[config.mk]
export PLATFORM = asap7
export DESIGN_NAME = rpn_frame_loader
export DESIGN_NICKNAME = d
export VERILOG_FILES = /design/src/rtl/rpn_frame_loader.sv
export SDC_FILE = /design/constraint.sdc
export NUM_CORES = 1
export LEC_CHECK = 0
export BUFFER_PORTS_ARGS = -buffer_cell BUFx2_ASAP7_75t_R
export CAP_MARGIN = 20
export CORE_MARGIN = 2
export CORE_UTILIZATION = 56
export CORNER = BC
export DETAILED_ROUTE_END_ITERATION = 16
export PLACE_DENSITY = 0.91
export SETUP_SLACK_MARGIN = 10.0
export SKIP_CTS_REPAIR_TIMING = 1
export SYNTH_ARGS = -nofsm -noshare
export SYNTH_HDL_FRONTEND = slang
export SYNTH_SLANG_ARGS = --single-unit
[constraint.sdc]
# times in ps, capacitances in fF
create_clock -name clk -period 260 [get_ports clk]
set_input_delay 26 -clock clk [delete_from_list [all_inputs] [get_ports clk]]
set_output_delay 26 -clock clk [all_outputs]
set_load 2 [all_outputs]
[src/rtl/rpn_frame_loader.sv]
// Byte-stream front end for the RPN calculator controller: takes a length-prefixed
// frame of little-endian 16-bit words, writes them into program memory, starts a
// run, waits for completion (or a timeout) and hands back the result with a status.
module rpn_frame_loader #(
  parameter int unsigned TIMEOUT = 65535
) (
  input  logic        clk,
  input  logic        nrst,
  input  logic [7:0]  in_data,
  input  logic        in_valid,
  output logic        in_ready,
  output logic [15:0] res_data,
  output logic [1:0]  res_err,
  output logic        res_valid,
  input  logic        res_ack,
  output logic        c_wr,
  output logic [9:0]  c_addr,
  output logic [15:0] c_datain,
  output logic        c_start,
  input  logic        c_ready,
  input  logic [15:0] c_out
);

  localparam int unsigned CntW = (TIMEOUT < 1) ? 1 : $clog2(TIMEOUT + 1);
  localparam logic [CntW-1:0] TimeoutCnt = CntW'(TIMEOUT);

  localparam logic [1:0] ErrOk      = 2'd0;
  localparam logic [1:0] ErrBadLen  = 2'd1;
  localparam logic [1:0] ErrTimeout = 2'd2;

  typedef enum logic [2:0] {
    StLen,
    StLoad,
    StStart,
    StWaitB,
    StRun,
    StDone
  } state_e;

  state_e            state_q, state_d;
  logic              phase_q, phase_d;  // 0: expecting low byte, 1: expecting high byte
  logic [7:0]        lo_q, lo_d;
  logic [10:0]       len_q, len_d;
  logic [10:0]       idx_q, idx_d;
  logic [CntW-1:0]   cnt_q, cnt_d;
  logic              wr_q, wr_d;
  logic [9:0]        addr_q, addr_d;
  logic [15:0]       datain_q, datain_d;
  logic              start_q, start_d;
  logic              rvalid_q, rvalid_d;
  logic [15:0]       rdata_q, rdata_d;
  logic [1:0]        rerr_q, rerr_d;

  logic              accept;
  logic [15:0]       word;

  // Bytes are only taken while the controller is idle; held low during reset.
  assign in_ready = nrst & c_ready & ((state_q == StLen) | (state_q == StLoad));
  assign accept   = in_valid & in_ready;
  assign word     = {in_data, lo_q};

  assign c_wr      = wr_q;
  assign c_addr    = addr_q;
  assign c_datain  = datain_q;
  assign c_start   = start_q;
  assign res_valid = rvalid_q;
  assign res_data  = rdata_q;
  assign res_err   = rerr_q;

  // Next-state and registered-output logic for the frame/run sequencer.
  always_comb begin
    state_d  = state_q;
    phase_d  = phase_q;
    lo_d     = lo_q;
    len_d    = len_q;
    idx_d    = idx_q;
    cnt_d    = cnt_q;
    wr_d     = 1'b0;
    addr_d   = addr_q;
    datain_d = datain_q;
    start_d  = 1'b0;
    rvalid_d = rvalid_q;
    rdata_d  = rdata_q;
    rerr_d   = rerr_q;

    case (state_q)
      StLen: begin
        if (accept) begin
          if (!phase_q) begin
            lo_d    = in_data;
            phase_d = 1'b1;
          end else begin
            phase_d = 1'b0;
            if ((word == 16'd0) || (word > 16'd1024)) begin
              rerr_d   = ErrBadLen;
              rdata_d  = 16'd0;
              rvalid_d = 1'b1;
              state_d  = StDone;
            end else begin
              len_d   = word[10:0];
              idx_d   = 11'd0;
              state_d = StLoad;
            end
          end
        end
      end
      StLoad: begin
        if (accept) begin
          if (!phase_q) begin
            lo_d    = in_data;
            phase_d = 1'b1;
          end else begin
            phase_d  = 1'b0;
            wr_d     = 1'b1;
            addr_d   = idx_q[9:0];
            datain_d = word;
            idx_d    = idx_q + 11'd1;
            if (idx_q == len_q - 11'd1) begin
              state_d = StStart;
            end
          end
        end
      end
      StStart: begin
        // The last write is on the bus this cycle; the start pulse follows it.
        start_d = 1'b1;
        state_d = StWaitB;
      end
      StWaitB: begin
        if (!c_ready) begin
          cnt_d   = '0;
          state_d = StRun;
        end
      end
      StRun: begin
        if (c_ready) begin
          rdata_d  = c_out;
          rerr_d   = ErrOk;
          rvalid_d = 1'b1;
          state_d  = StDone;
        end else if (cnt_q == TimeoutCnt) begin
          rdata_d  = 16'd0;
          rerr_d   = ErrTimeout;
          rvalid_d = 1'b1;
          state_d  = StDone;
        end else begin
          cnt_d = cnt_q + CntW'(1);
        end
      end
      StDone: begin
        if (res_ack) begin
          rvalid_d = 1'b0;
          phase_d  = 1'b0;
          state_d  = StLen;
        end
      end
      default: begin
        state_d = StLen;
      end
    endcase
  end

  // State and output registers with asynchronous active-low reset.
  always_ff @(posedge clk or negedge nrst) begin
    if (!nrst) begin
      state_q  <= StLen;
      phase_q  <= 1'b0;
      lo_q     <= 8'd0;
      len_q    <= 11'd0;
      idx_q    <= 11'd0;
      cnt_q    <= '0;
      wr_q     <= 1'b0;
      addr_q   <= 10'd0;
      datain_q <= 16'd0;
      start_q  <= 1'b0;
      rvalid_q <= 1'b0;
      rdata_q  <= 16'd0;
      rerr_q   <= 2'd0;
    end else begin
      state_q  <= state_d;
      phase_q  <= phase_d;
      lo_q     <= lo_d;
      len_q    <= len_d;
      idx_q    <= idx_d;
      cnt_q    <= cnt_d;
      wr_q     <= wr_d;
      addr_q   <= addr_d;
      datain_q <= datain_d;
      start_q  <= start_d;
      rvalid_q <= rvalid_d;
      rdata_q  <= rdata_d;
      rerr_q   <= rerr_d;
    end
  end

endmodule

==> results of run 1 <==
## how the worst min path moves through the flow
stage | start | slack, ps | end | cells after the start
after floorplan | nrst | 9 | c_addr[0]$_DFFE_PN0P_ | 0
after global routing | in_data[4] | 0.6 | lo_q[4]$_DFFE_PN0P_ | 3
final | in_data[5] | 3 | lo_q[5]$_DFFE_PN0P_ | 3
after detailed placement | res_valid$_DFFE_PN0P_ | 40 | res_valid$_DFFE_PN0P_ | 1
after CTS | c_out[3] | -12 | res_data[3]$_DFFE_PN0P_ | 2
after global placement | res_valid$_DFFE_PN0P_ | 40 | res_valid$_DFFE_PN0P_ | 1
## synth_stat cells (3+ instances only)
library cell / count / area, µm²
AOI21x1: 14 / 1.63
OAI21x1: 11 / 1.28
INVx1: 70 / 3.06
AND3x1: 31 / 2.71
AND2x2: 13 / 1.14
NOR2x1: 18 / 1.57
AND4x1: 8 / 0.816
OR4x1: 11 / 1.12
DFFASRHQNx1: 97 / 36.8
OR3x1: 15 / 1.31
XNOR2x2: 10 / 1.60
AO32x2: 7 / 0.919
XOR2x2: 7 / 1.12
OA211x2: 3 / 0.350
NAND2x1: 30 / 2.62
BUFx2: 19 / 1.39
OR2x2: 7 / 0.612
BUFx3: 7 / 0.612
OA21x2: 29 / 2.96
AO32x1: 10 / 1.17
AO21x1: 39 / 3.41
## layout make-up
type	instances	area, µm²	area share
Clock inverter	2	0.146	0.00166
Clock buffer	13	1.52	0.0172
Sequential cell	97	36.8	0.417
Timing Repair Buffer	137	10.5	0.120
Inverter	72	3.18	0.0361
Multi-Input combinational cell	281	29.3	0.333
Tap cell	82	2.39	0.0271
Tie cell	97	4.24	0.0482
## worst max-delay path: cells and delay by family (launching register included)
family / cells / cell delay [ps]
buffers and inverters: 1 / 24
flip-flops: 1 / 51
AND/OR/NAND/NOR: 5 / 128
AO/OA/AOI/OAI: 1 / 32
## sequential cells by signal, summed over array words and instances (netlist names)
| name | flops |
|---|---|
| res_valid | 1 |
| c_wr | 1 |
| cnt_q | 16 |
| idx_q | 11 |
| lo_q | 8 |
| phase_q | 1 |
| state_q | 3 |
| c_start | 1 |
| c_addr | 10 |
| c_datain | 16 |
| len_q | 11 |
| res_err | 2 |
| res_data | 16 |
## per-stage QoR
stage               total power, mW  setup slack [ps]
finish                         2.16              12.8
detailed placement             1.83              18.2
floorplan                      1.59              25.6
CTS                            2.14              13.8
global placement               1.81              22.0
global route                   2.22              7.73
## layer usage
| metal | global-route usage | wire length (µm) | vias to the layer above |
|---|---|---|---|
| M2 | 0.166 | 493 | 2863 |
| M3 | 0.151 | 752 | 415 |
| M1 | - | - | 1936 |
| M4 | 0.0298 | 210 | 62 |
| M6 | 0 | 0 | 0 |
| M7 | 0 | 0 | - |
| M5 | 0.0292 | 69 | 0 |
## power groups by stage
stage | clock, mW | combinational [mW] | sequential, mW
final | 0.323 | 0.948 | 0.885
after global routing | 0.340 | 0.990 | 0.895
after CTS | 0.324 | 0.936 | 0.883
after detailed placement | 0 | 0.933 | 0.898
after global placement | 0 | 0.916 | 0.892
after floorplan | 0 | 0.711 | 0.876
## kinds of logic after synthesis
group           count (synthesis)  synth area share
fa+ha+maj                       1           0.00184
flops                          97             0.515
compound gates                120             0.178
simple gates                  142             0.189
other cells                     1          0.000612
buf+inv                        99            0.0745
xor+xnor                       18            0.0406
==> out/qor.yml, run 1 <==
dp.cells: 730
netlist_instances: 478
maxCapViolCount: 0
gp_congestion: 0.567
cts_tree: "done"
startpoint: "cnt_q[1]$_DFFE_PN0P_"
path_clk_slew_ps: 20
dr.pass1.iters: 4
worstMarginPinSlew_ps: 299
netlist_area_um2: 71.4
cp.required_ps: 297
peakVddDrop_uv: 10700
final.fill_count: 562
areaGrowthSynthToFinish_pct: 23.3
setup_viol: 0
die_area_um2: 234
finClkSkew_ps: 3.29
drc: 0
synthDistinctLibCells: 38
routed_wl_mm: 1.53
postSynthAreaPerCell_um2: 0.149
finalMaxSlewViolations: 0
r2r_setup_slack_ps: 13
grt_pass1_vias: 4668
clock_path_buffers: 2
finalCritPeriodShare: 0.951
clock_power_share: 0.150
final_core_util: 0.708
fin_setup_tns_ps: 0
min_period_ps: 247
slowest_delay_ps: 51
power_frac_seq: 0.410
hold_path_class: "input pin to flop"
power.internal_mw: 1.36
hold_ws_ps: 3.11
port_buffers: 76
rr_endpoint: "cnt_q[2]$_DFFE_PN0P_"
cts_made_buffers: 9
overflow: 0
drt-initial-drc-count: 190
die_w_um: 15.3
cp_slowest_cell: "DFFASRHQNx1"
path_class: "flop to flop"
hpwl_mm: 1.11
endpoint: "cnt_q[2]$_DFFE_PN0P_"
cp_cell_sequence: "OR4x1 > OR4x1 > OAI21x1 > BUFx6f > OR3x1 > OR2x2 > AND3x1"
insertion_delay_ps: 49
pin_count: 77
rsz0062_at_grt: "false"
p_sw_mw: 0.800
cp-end-kind: "flop"
ant_nets: 0
worst-path-max-fanout: 10
die_h_um: 15.3
grt_max_degree: 98
mostFrequentLayoutCells: "112 x BUFx2, 97 x DFFASRHQNx1, 97 x TIEHIx1"
max_slew_margin: 0.0655
p_leak_nw: 42.8
swShare: 0.371
status: "finished clean"
grt.total_usage: 0.0763
via_count: 5276
drive_gt1_frac: 0.339
comb_power_share: 0.440
async_reset_ff_frac: 1.00
synth-main-ff-cell: "DFFASRHQNx1"
core.rowCount: 41
core_area_um2: 124
ys_seq_area_frac: 0.515
p_per_area_nw_per_um2: 24500
timing_hold_violations_final: 0
clock.fmax_mhz: 4040
layout.cells.non_filler: 781
via_per_inst: 6.76
clockRootBuffer: "BUFx4"
placed_cell_area_um2: 83.8
grt_pass1_wl_mm: 2.31
final_common_cell: "BUFx2"
htree_levels: 3
regToRegStartpoint: "cnt_q[1]$_DFFE_PN0P_"
cts.sinks: 97
stdcell_area_um2: 88.1
cp-start-kind: "flop"
reg2regPathDepth: 7
yosys_warnings: 1
diodes: 0
wire_per_inst_um: 1.95
crit_top_cell: "OR4x1"
synth-seq-cells: 97
critPathArrivalTime_ps: 284
initial_utilization: 0.574
nNetsFinal: 724
Power figures use the tool's default switching activity.
==> run 2, diff against run 1 <==
Settings changed: CORE_ASPECT_RATIO set to 1.4, CORE_UTILIZATION 56 to 28, PLACE_DENSITY 0.91 to 0.59.
==> run 2 against run 1 <==
- cell area grew 2.9%
- non-clock buffer count is 12 higher
- die area is 71% higher
- count of clock-buffer cells in the layout unchanged
- routed wire length rose by 7.0%
- final cell count is 8.7% higher
- hold slack is essentially flat
- sequential share of layout area shrank 1.2 points
- worst setup slack improved by 3.0 ps
- clock power increased by 1%
- total power up 1.1%
- highest routed layer unchanged
- largest cell class unchanged
- critical path depth unchanged
==> out/qor.yml, run 2 (synthesized netlist as in run 1, its figures left out) <==
status: "finished clean"
final_common_cell: "BUFx2"
via_count: 5149
cts.sinks: 97
cp-start-kind: "flop"
rsz0062_at_grt: "false"
drive_gt1_frac: 0.350
cp.required_ps: 296
final_core_util: 0.362
worst-path-max-fanout: 5
routed_wl_mm: 1.63
gp_congestion: 0.540
overflow: 0
hold_path_class: "input pin to flop"
maxCapViolCount: 0
regToRegStartpoint: "len_q[0]$_DFFE_PN0P_"
p_per_area_nw_per_um2: 24000
areaGrowthSynthToFinish_pct: 26.9
finalMaxSlewViolations: 0
comb_power_share: 0.452
dr.pass1.iters: 4
initial_utilization: 0.285
fin_setup_tns_ps: 0
grt_max_degree: 98
hold_depth: 3
p_leak_nw: 43.8
min_period_ps: 244
final.fill_count: 1284
p_sw_mw: 0.804
path_class: "flop to flop"
ant_nets: 0
core_area_um2: 250
wire_per_inst_um: 1.92
grt_pass1_vias: 4607
clockRootBuffer: "BUFx4"
grt.total_usage: 0.0490
hpwl_mm: 1.20
nNetsFinal: 736
timing_hold_violations_final: 0
grt_pass1_wl_mm: 2.51
cp-end-kind: "flop"
clock_path_buffers: 2
critPathArrivalTime_ps: 280
hold_ws_ps: 3.11
path_clk_slew_ps: 22
die_w_um: 17.5
layout.cells.non_filler: 849
htree_levels: 3
power.internal_mw: 1.37
reg2regPathDepth: 7
swShare: 0.369
drt-initial-drc-count: 89
die_area_um2: 401
power.total_mw: 2.18
clock_power_share: 0.150
clock.fmax_mhz: 4090
cts_made_buffers: 9
core.rowCount: 69
max_slew_margin: 0.453
mostFrequentLayoutCells: "114 x BUFx2, 97 x DFFASRHQNx1, 97 x TIEHIx1"
power_frac_seq: 0.398
dp.cells: 798
pin_count: 77
finClkSkew_ps: 3.46
via_per_inst: 6.06
worstMarginPinSlew_ps: 175
peakVddDrop_uv: 4330
hp-start: "c_out[10]"
drc: 0
port_buffers: 76
setup_viol: 0
insertion_delay_ps: 49
finalCritPeriodShare: 0.939
die_h_um: 22.9
startpoint: "len_q[0]$_DFFE_PN0P_"
diodes: 0
cts_tree: "done"
-- run 2: changes by cell type in the layout (fill, tap and decap cells not counted) --
cell and change:
BUFx2 +2, BUFx3 +12, BUFx12 +1, BUFx6f -1, BUFx8 -2
-- run 2: worst paths after layout --
path                                            end  slack [ps]
min                        res_data[10]$_DFFE_PN0P_           3
min in group asynchronous      cnt_q[0]$_DFFE_PN0P_          10
max reg2reg                  state_q[1]$_DFFE_PN0P_          16
min reg2reg                   res_valid$_DFFE_PN0P_          40
max in group asynchronous       lo_q[7]$_DFFE_PN0P_         194
max                          state_q[1]$_DFFE_PN0P_          16
-- run 2: power by group through the flow --
| stage | logic [mW] | clock network, mW | registers [mW] |
|---|---|---|---|
| floorplan | 0.711 | 0 | 0.876 |
| global placement | 0.984 | 0 | 0.883 |
| detailed placement | 0.985 | 0 | 0.884 |
| CTS | 0.989 | 0.334 | 0.868 |
| global route | 1.04 | 0.349 | 0.878 |
| finish | 0.985 | 0.327 | 0.866 |
-- run 2: worst max-delay path, stage by stage, from the launching register on --
cell and delay, ps:
DFFASRHQNx1 54, AND4x2 37, AND5x2 33, AND3x1 20, XNOR2x2 21, AND5x1 29, OR3x1 16, OA211x2 20
-- run 2: stage by stage --
stage,instance area (µm²),worst slack (ps)
global route,90.6,10.1
detailed placement,86.4,17.8
finish,90.6,15.8
CTS,88.0,15.7
floorplan,75.6,25.6
global placement,86.4,19.8
-- run 2: metal layers --
| layer | vias up | part of all wire | wire length [µm] | track usage |
|---|---|---|---|---|
| M1 | 1961 | - | - | - |
| M2 | 2927 | 0.36 | 588 | 0.102 |
| M3 | 208 | 0.53 | 872 | 0.105 |
| M4 | 53 | 0.068 | 111 | 0.0156 |
| M5 | 0 | 0.036 | 58 | 0.0147 |
| M6 | 0 | 0 | 0 | 0 |
| M7 | - | 0 | 0 | 0 |
-- run 2: area by class of cell --
class | count | area [µm²] | share of cell area
multi-input combinational | 281 | 29.3 | 0.323
tie | 97 | 4.24 | 0.0468
clock inverter | 2 | 0.146 | 0.00161
clock buffer | 13 | 1.47 | 0.0162
inverter | 72 | 3.18 | 0.0351
tap | 138 | 4.02 | 0.0444
timing repair buffer | 149 | 11.5 | 0.127
sequential | 97 | 36.8 | 0.406
==> run 3, diff against run 2 <==
Settings changed: GPL_ROUTABILITY_DRIVEN set to 0, HOLD_SLACK_MARGIN set to 6.0.
==> run 3 against run 2 <==
- cell area grew 1.1%
- worst setup slack worse by 0.37 ps
- sequential power about the same
- hold slack improved by 5.7 ps
- clock power is essentially flat
- die area unchanged
- non-clock buffer count rose by 14
- core utilization is 0.41 points higher
- global-route usage unchanged
- total power rose by 0.19%
- sequential share of layout area fell by 0.45 points
- critical path type unchanged
==> out/qor.yml, run 3 (synthesized netlist as in run 1, its figures left out) <==
grt.total_usage: 0.0490
routed_wl_mm: 1.65
p_per_area_nw_per_um2: 23800
die_h_um: 22.9
p_leak_nw: 44.4
drive_gt1_frac: 0.363
rsz0062_at_grt: "false"
swShare: 0.369
drc: 0
initial_utilization: 0.285
dp.cells: 798
dr.pass1.iters: 4
drt-initial-drc-count: 96
timing_hold_violations_final: 0
finalCritPeriodShare: 0.941
path_clk_slew_ps: 20
worst-path-max-fanout: 5
htree_levels: 3
power_frac_seq: 0.397
setup_viol: 0
via_per_inst: 6.05
max_slew_margin: 0.466
grt_pass1_vias: 4607
path_class: "flop to flop"
diodes: 0
critPathArrivalTime_ps: 281
p_sw_mw: 0.805
r2r_setup_slack_ps: 15
wire_per_inst_um: 1.91
worstMarginPinSlew_ps: 171
peakVddDrop_uv: 4320
cts_tree: "done"
clockRootBuffer: "BUFx4"
cp.required_ps: 296
fin_setup_tns_ps: 0
hpwl_mm: 1.20
areaGrowthSynthToFinish_pct: 28.3
core.rowCount: 69
clock_path_buffers: 2
setup_ws_ps: 15.4
pin_count: 77
mostFrequentLayoutCells: "128 x BUFx2, 97 x DFFASRHQNx1, 97 x TIEHIx1"
port_buffers: 76
die_w_um: 17.5
ant_nets: 0
min_period_ps: 245
hold_path_class: "input pin to async pin"
clock.fmax_mhz: 4090
layout.cells.non_filler: 863
finalMaxSlewViolations: 0
grt_pass1_wl_mm: 2.51
via_count: 5218
reg2regPathDepth: 7
core_area_um2: 250
insertion_delay_ps: 50
finClkSkew_ps: 3.70
clock_power_share: 0.149
overflow: 0
comb_power_share: 0.454
final_common_cell: "BUFx2"
status: "finished clean"
dp_slack_ps: 17.8
final_core_util: 0.366
cts_made_buffers: 9
nNetsFinal: 750
die_area_um2: 401
cp-end-kind: "flop"
grt_max_degree: 98
power.internal_mw: 1.38
cts.sinks: 97
maxCapViolCount: 0
cp-start-kind: "flop"
## run 3: cell types whose count changed in the layout (fill, tap and decap cells not counted), sizes merged
cell  previous run  this run
BUF            162       176
## run 3: power by group through the flow
stage | combinational (mW) | sequential [mW] | clock, mW
after floorplan | 0.711 | 0.876 | 0
after global placement | 0.984 | 0.883 | 0
after detailed placement | 0.985 | 0.884 | 0
after CTS | 0.989 | 0.868 | 0.334
after global routing | 1.05 | 0.878 | 0.349
final | 0.990 | 0.867 | 0.326
## run 3: worst max-delay path, stage by stage, from the launching register on
cell	delay [ps]
DFFASRHQNx1	54
AND4x2	37
AND5x2	34
AND3x1	20
XNOR2x2	21
AND5x1	29
OR3x1	16
OA211x2	20
## run 3: final timing paths
kind	from	to
worst max-delay path	len_q[0]$_DFFE_PN0P_	state_q[1]$_DFFE_PN0P_
worst min-delay path	nrst	cnt_q[0]$_DFFE_PN0P_
worst max register to register	len_q[0]$_DFFE_PN0P_	state_q[1]$_DFFE_PN0P_
worst min register to register	res_valid$_DFFE_PN0P_	res_valid$_DFFE_PN0P_
max in group asynchronous	nrst	lo_q[0]$_DFFE_PN0P_
min in group clk	in_data[5]	c_datain[13]$_DFFE_PN0P_
## run 3: through the flow
stage | hold WS [ps] | area [µm²] | power, mW
global route | 7.14 | 91.7 | 2.27
global placement | 39.6 | 86.4 | 1.87
finish | 8.77 | 91.7 | 2.18
detailed placement | 40.1 | 86.4 | 1.87
CTS | -12.9 | 88.0 | 2.19
floorplan | 9.10 | 75.6 | 1.59
## run 3: area by class of cell
class	instances	area (µm²)
well taps	138	4.02
multi-input cells	281	29.3
flip-flops and latches	97	36.8
tie cells	97	4.24
clock inverters	2	0.146
fillers	1276	159
clock buffers	13	1.47
inverters	72	3.18
repair buffers	163	12.5
## run 3: per-layer routing
| layer | vias up | routed length, µm | global-route usage |
|---|---|---|---|
| M7 | - | 0 | 0 |
| M3 | 210 | 886 | 0.105 |
| M6 | 0 | 0 | 0 |
| M2 | 2967 | 597 | 0.102 |
| M4 | 52 | 109 | 0.0156 |
| M5 | 0 | 53 | 0.0147 |
| M1 | 1989 | - | - |
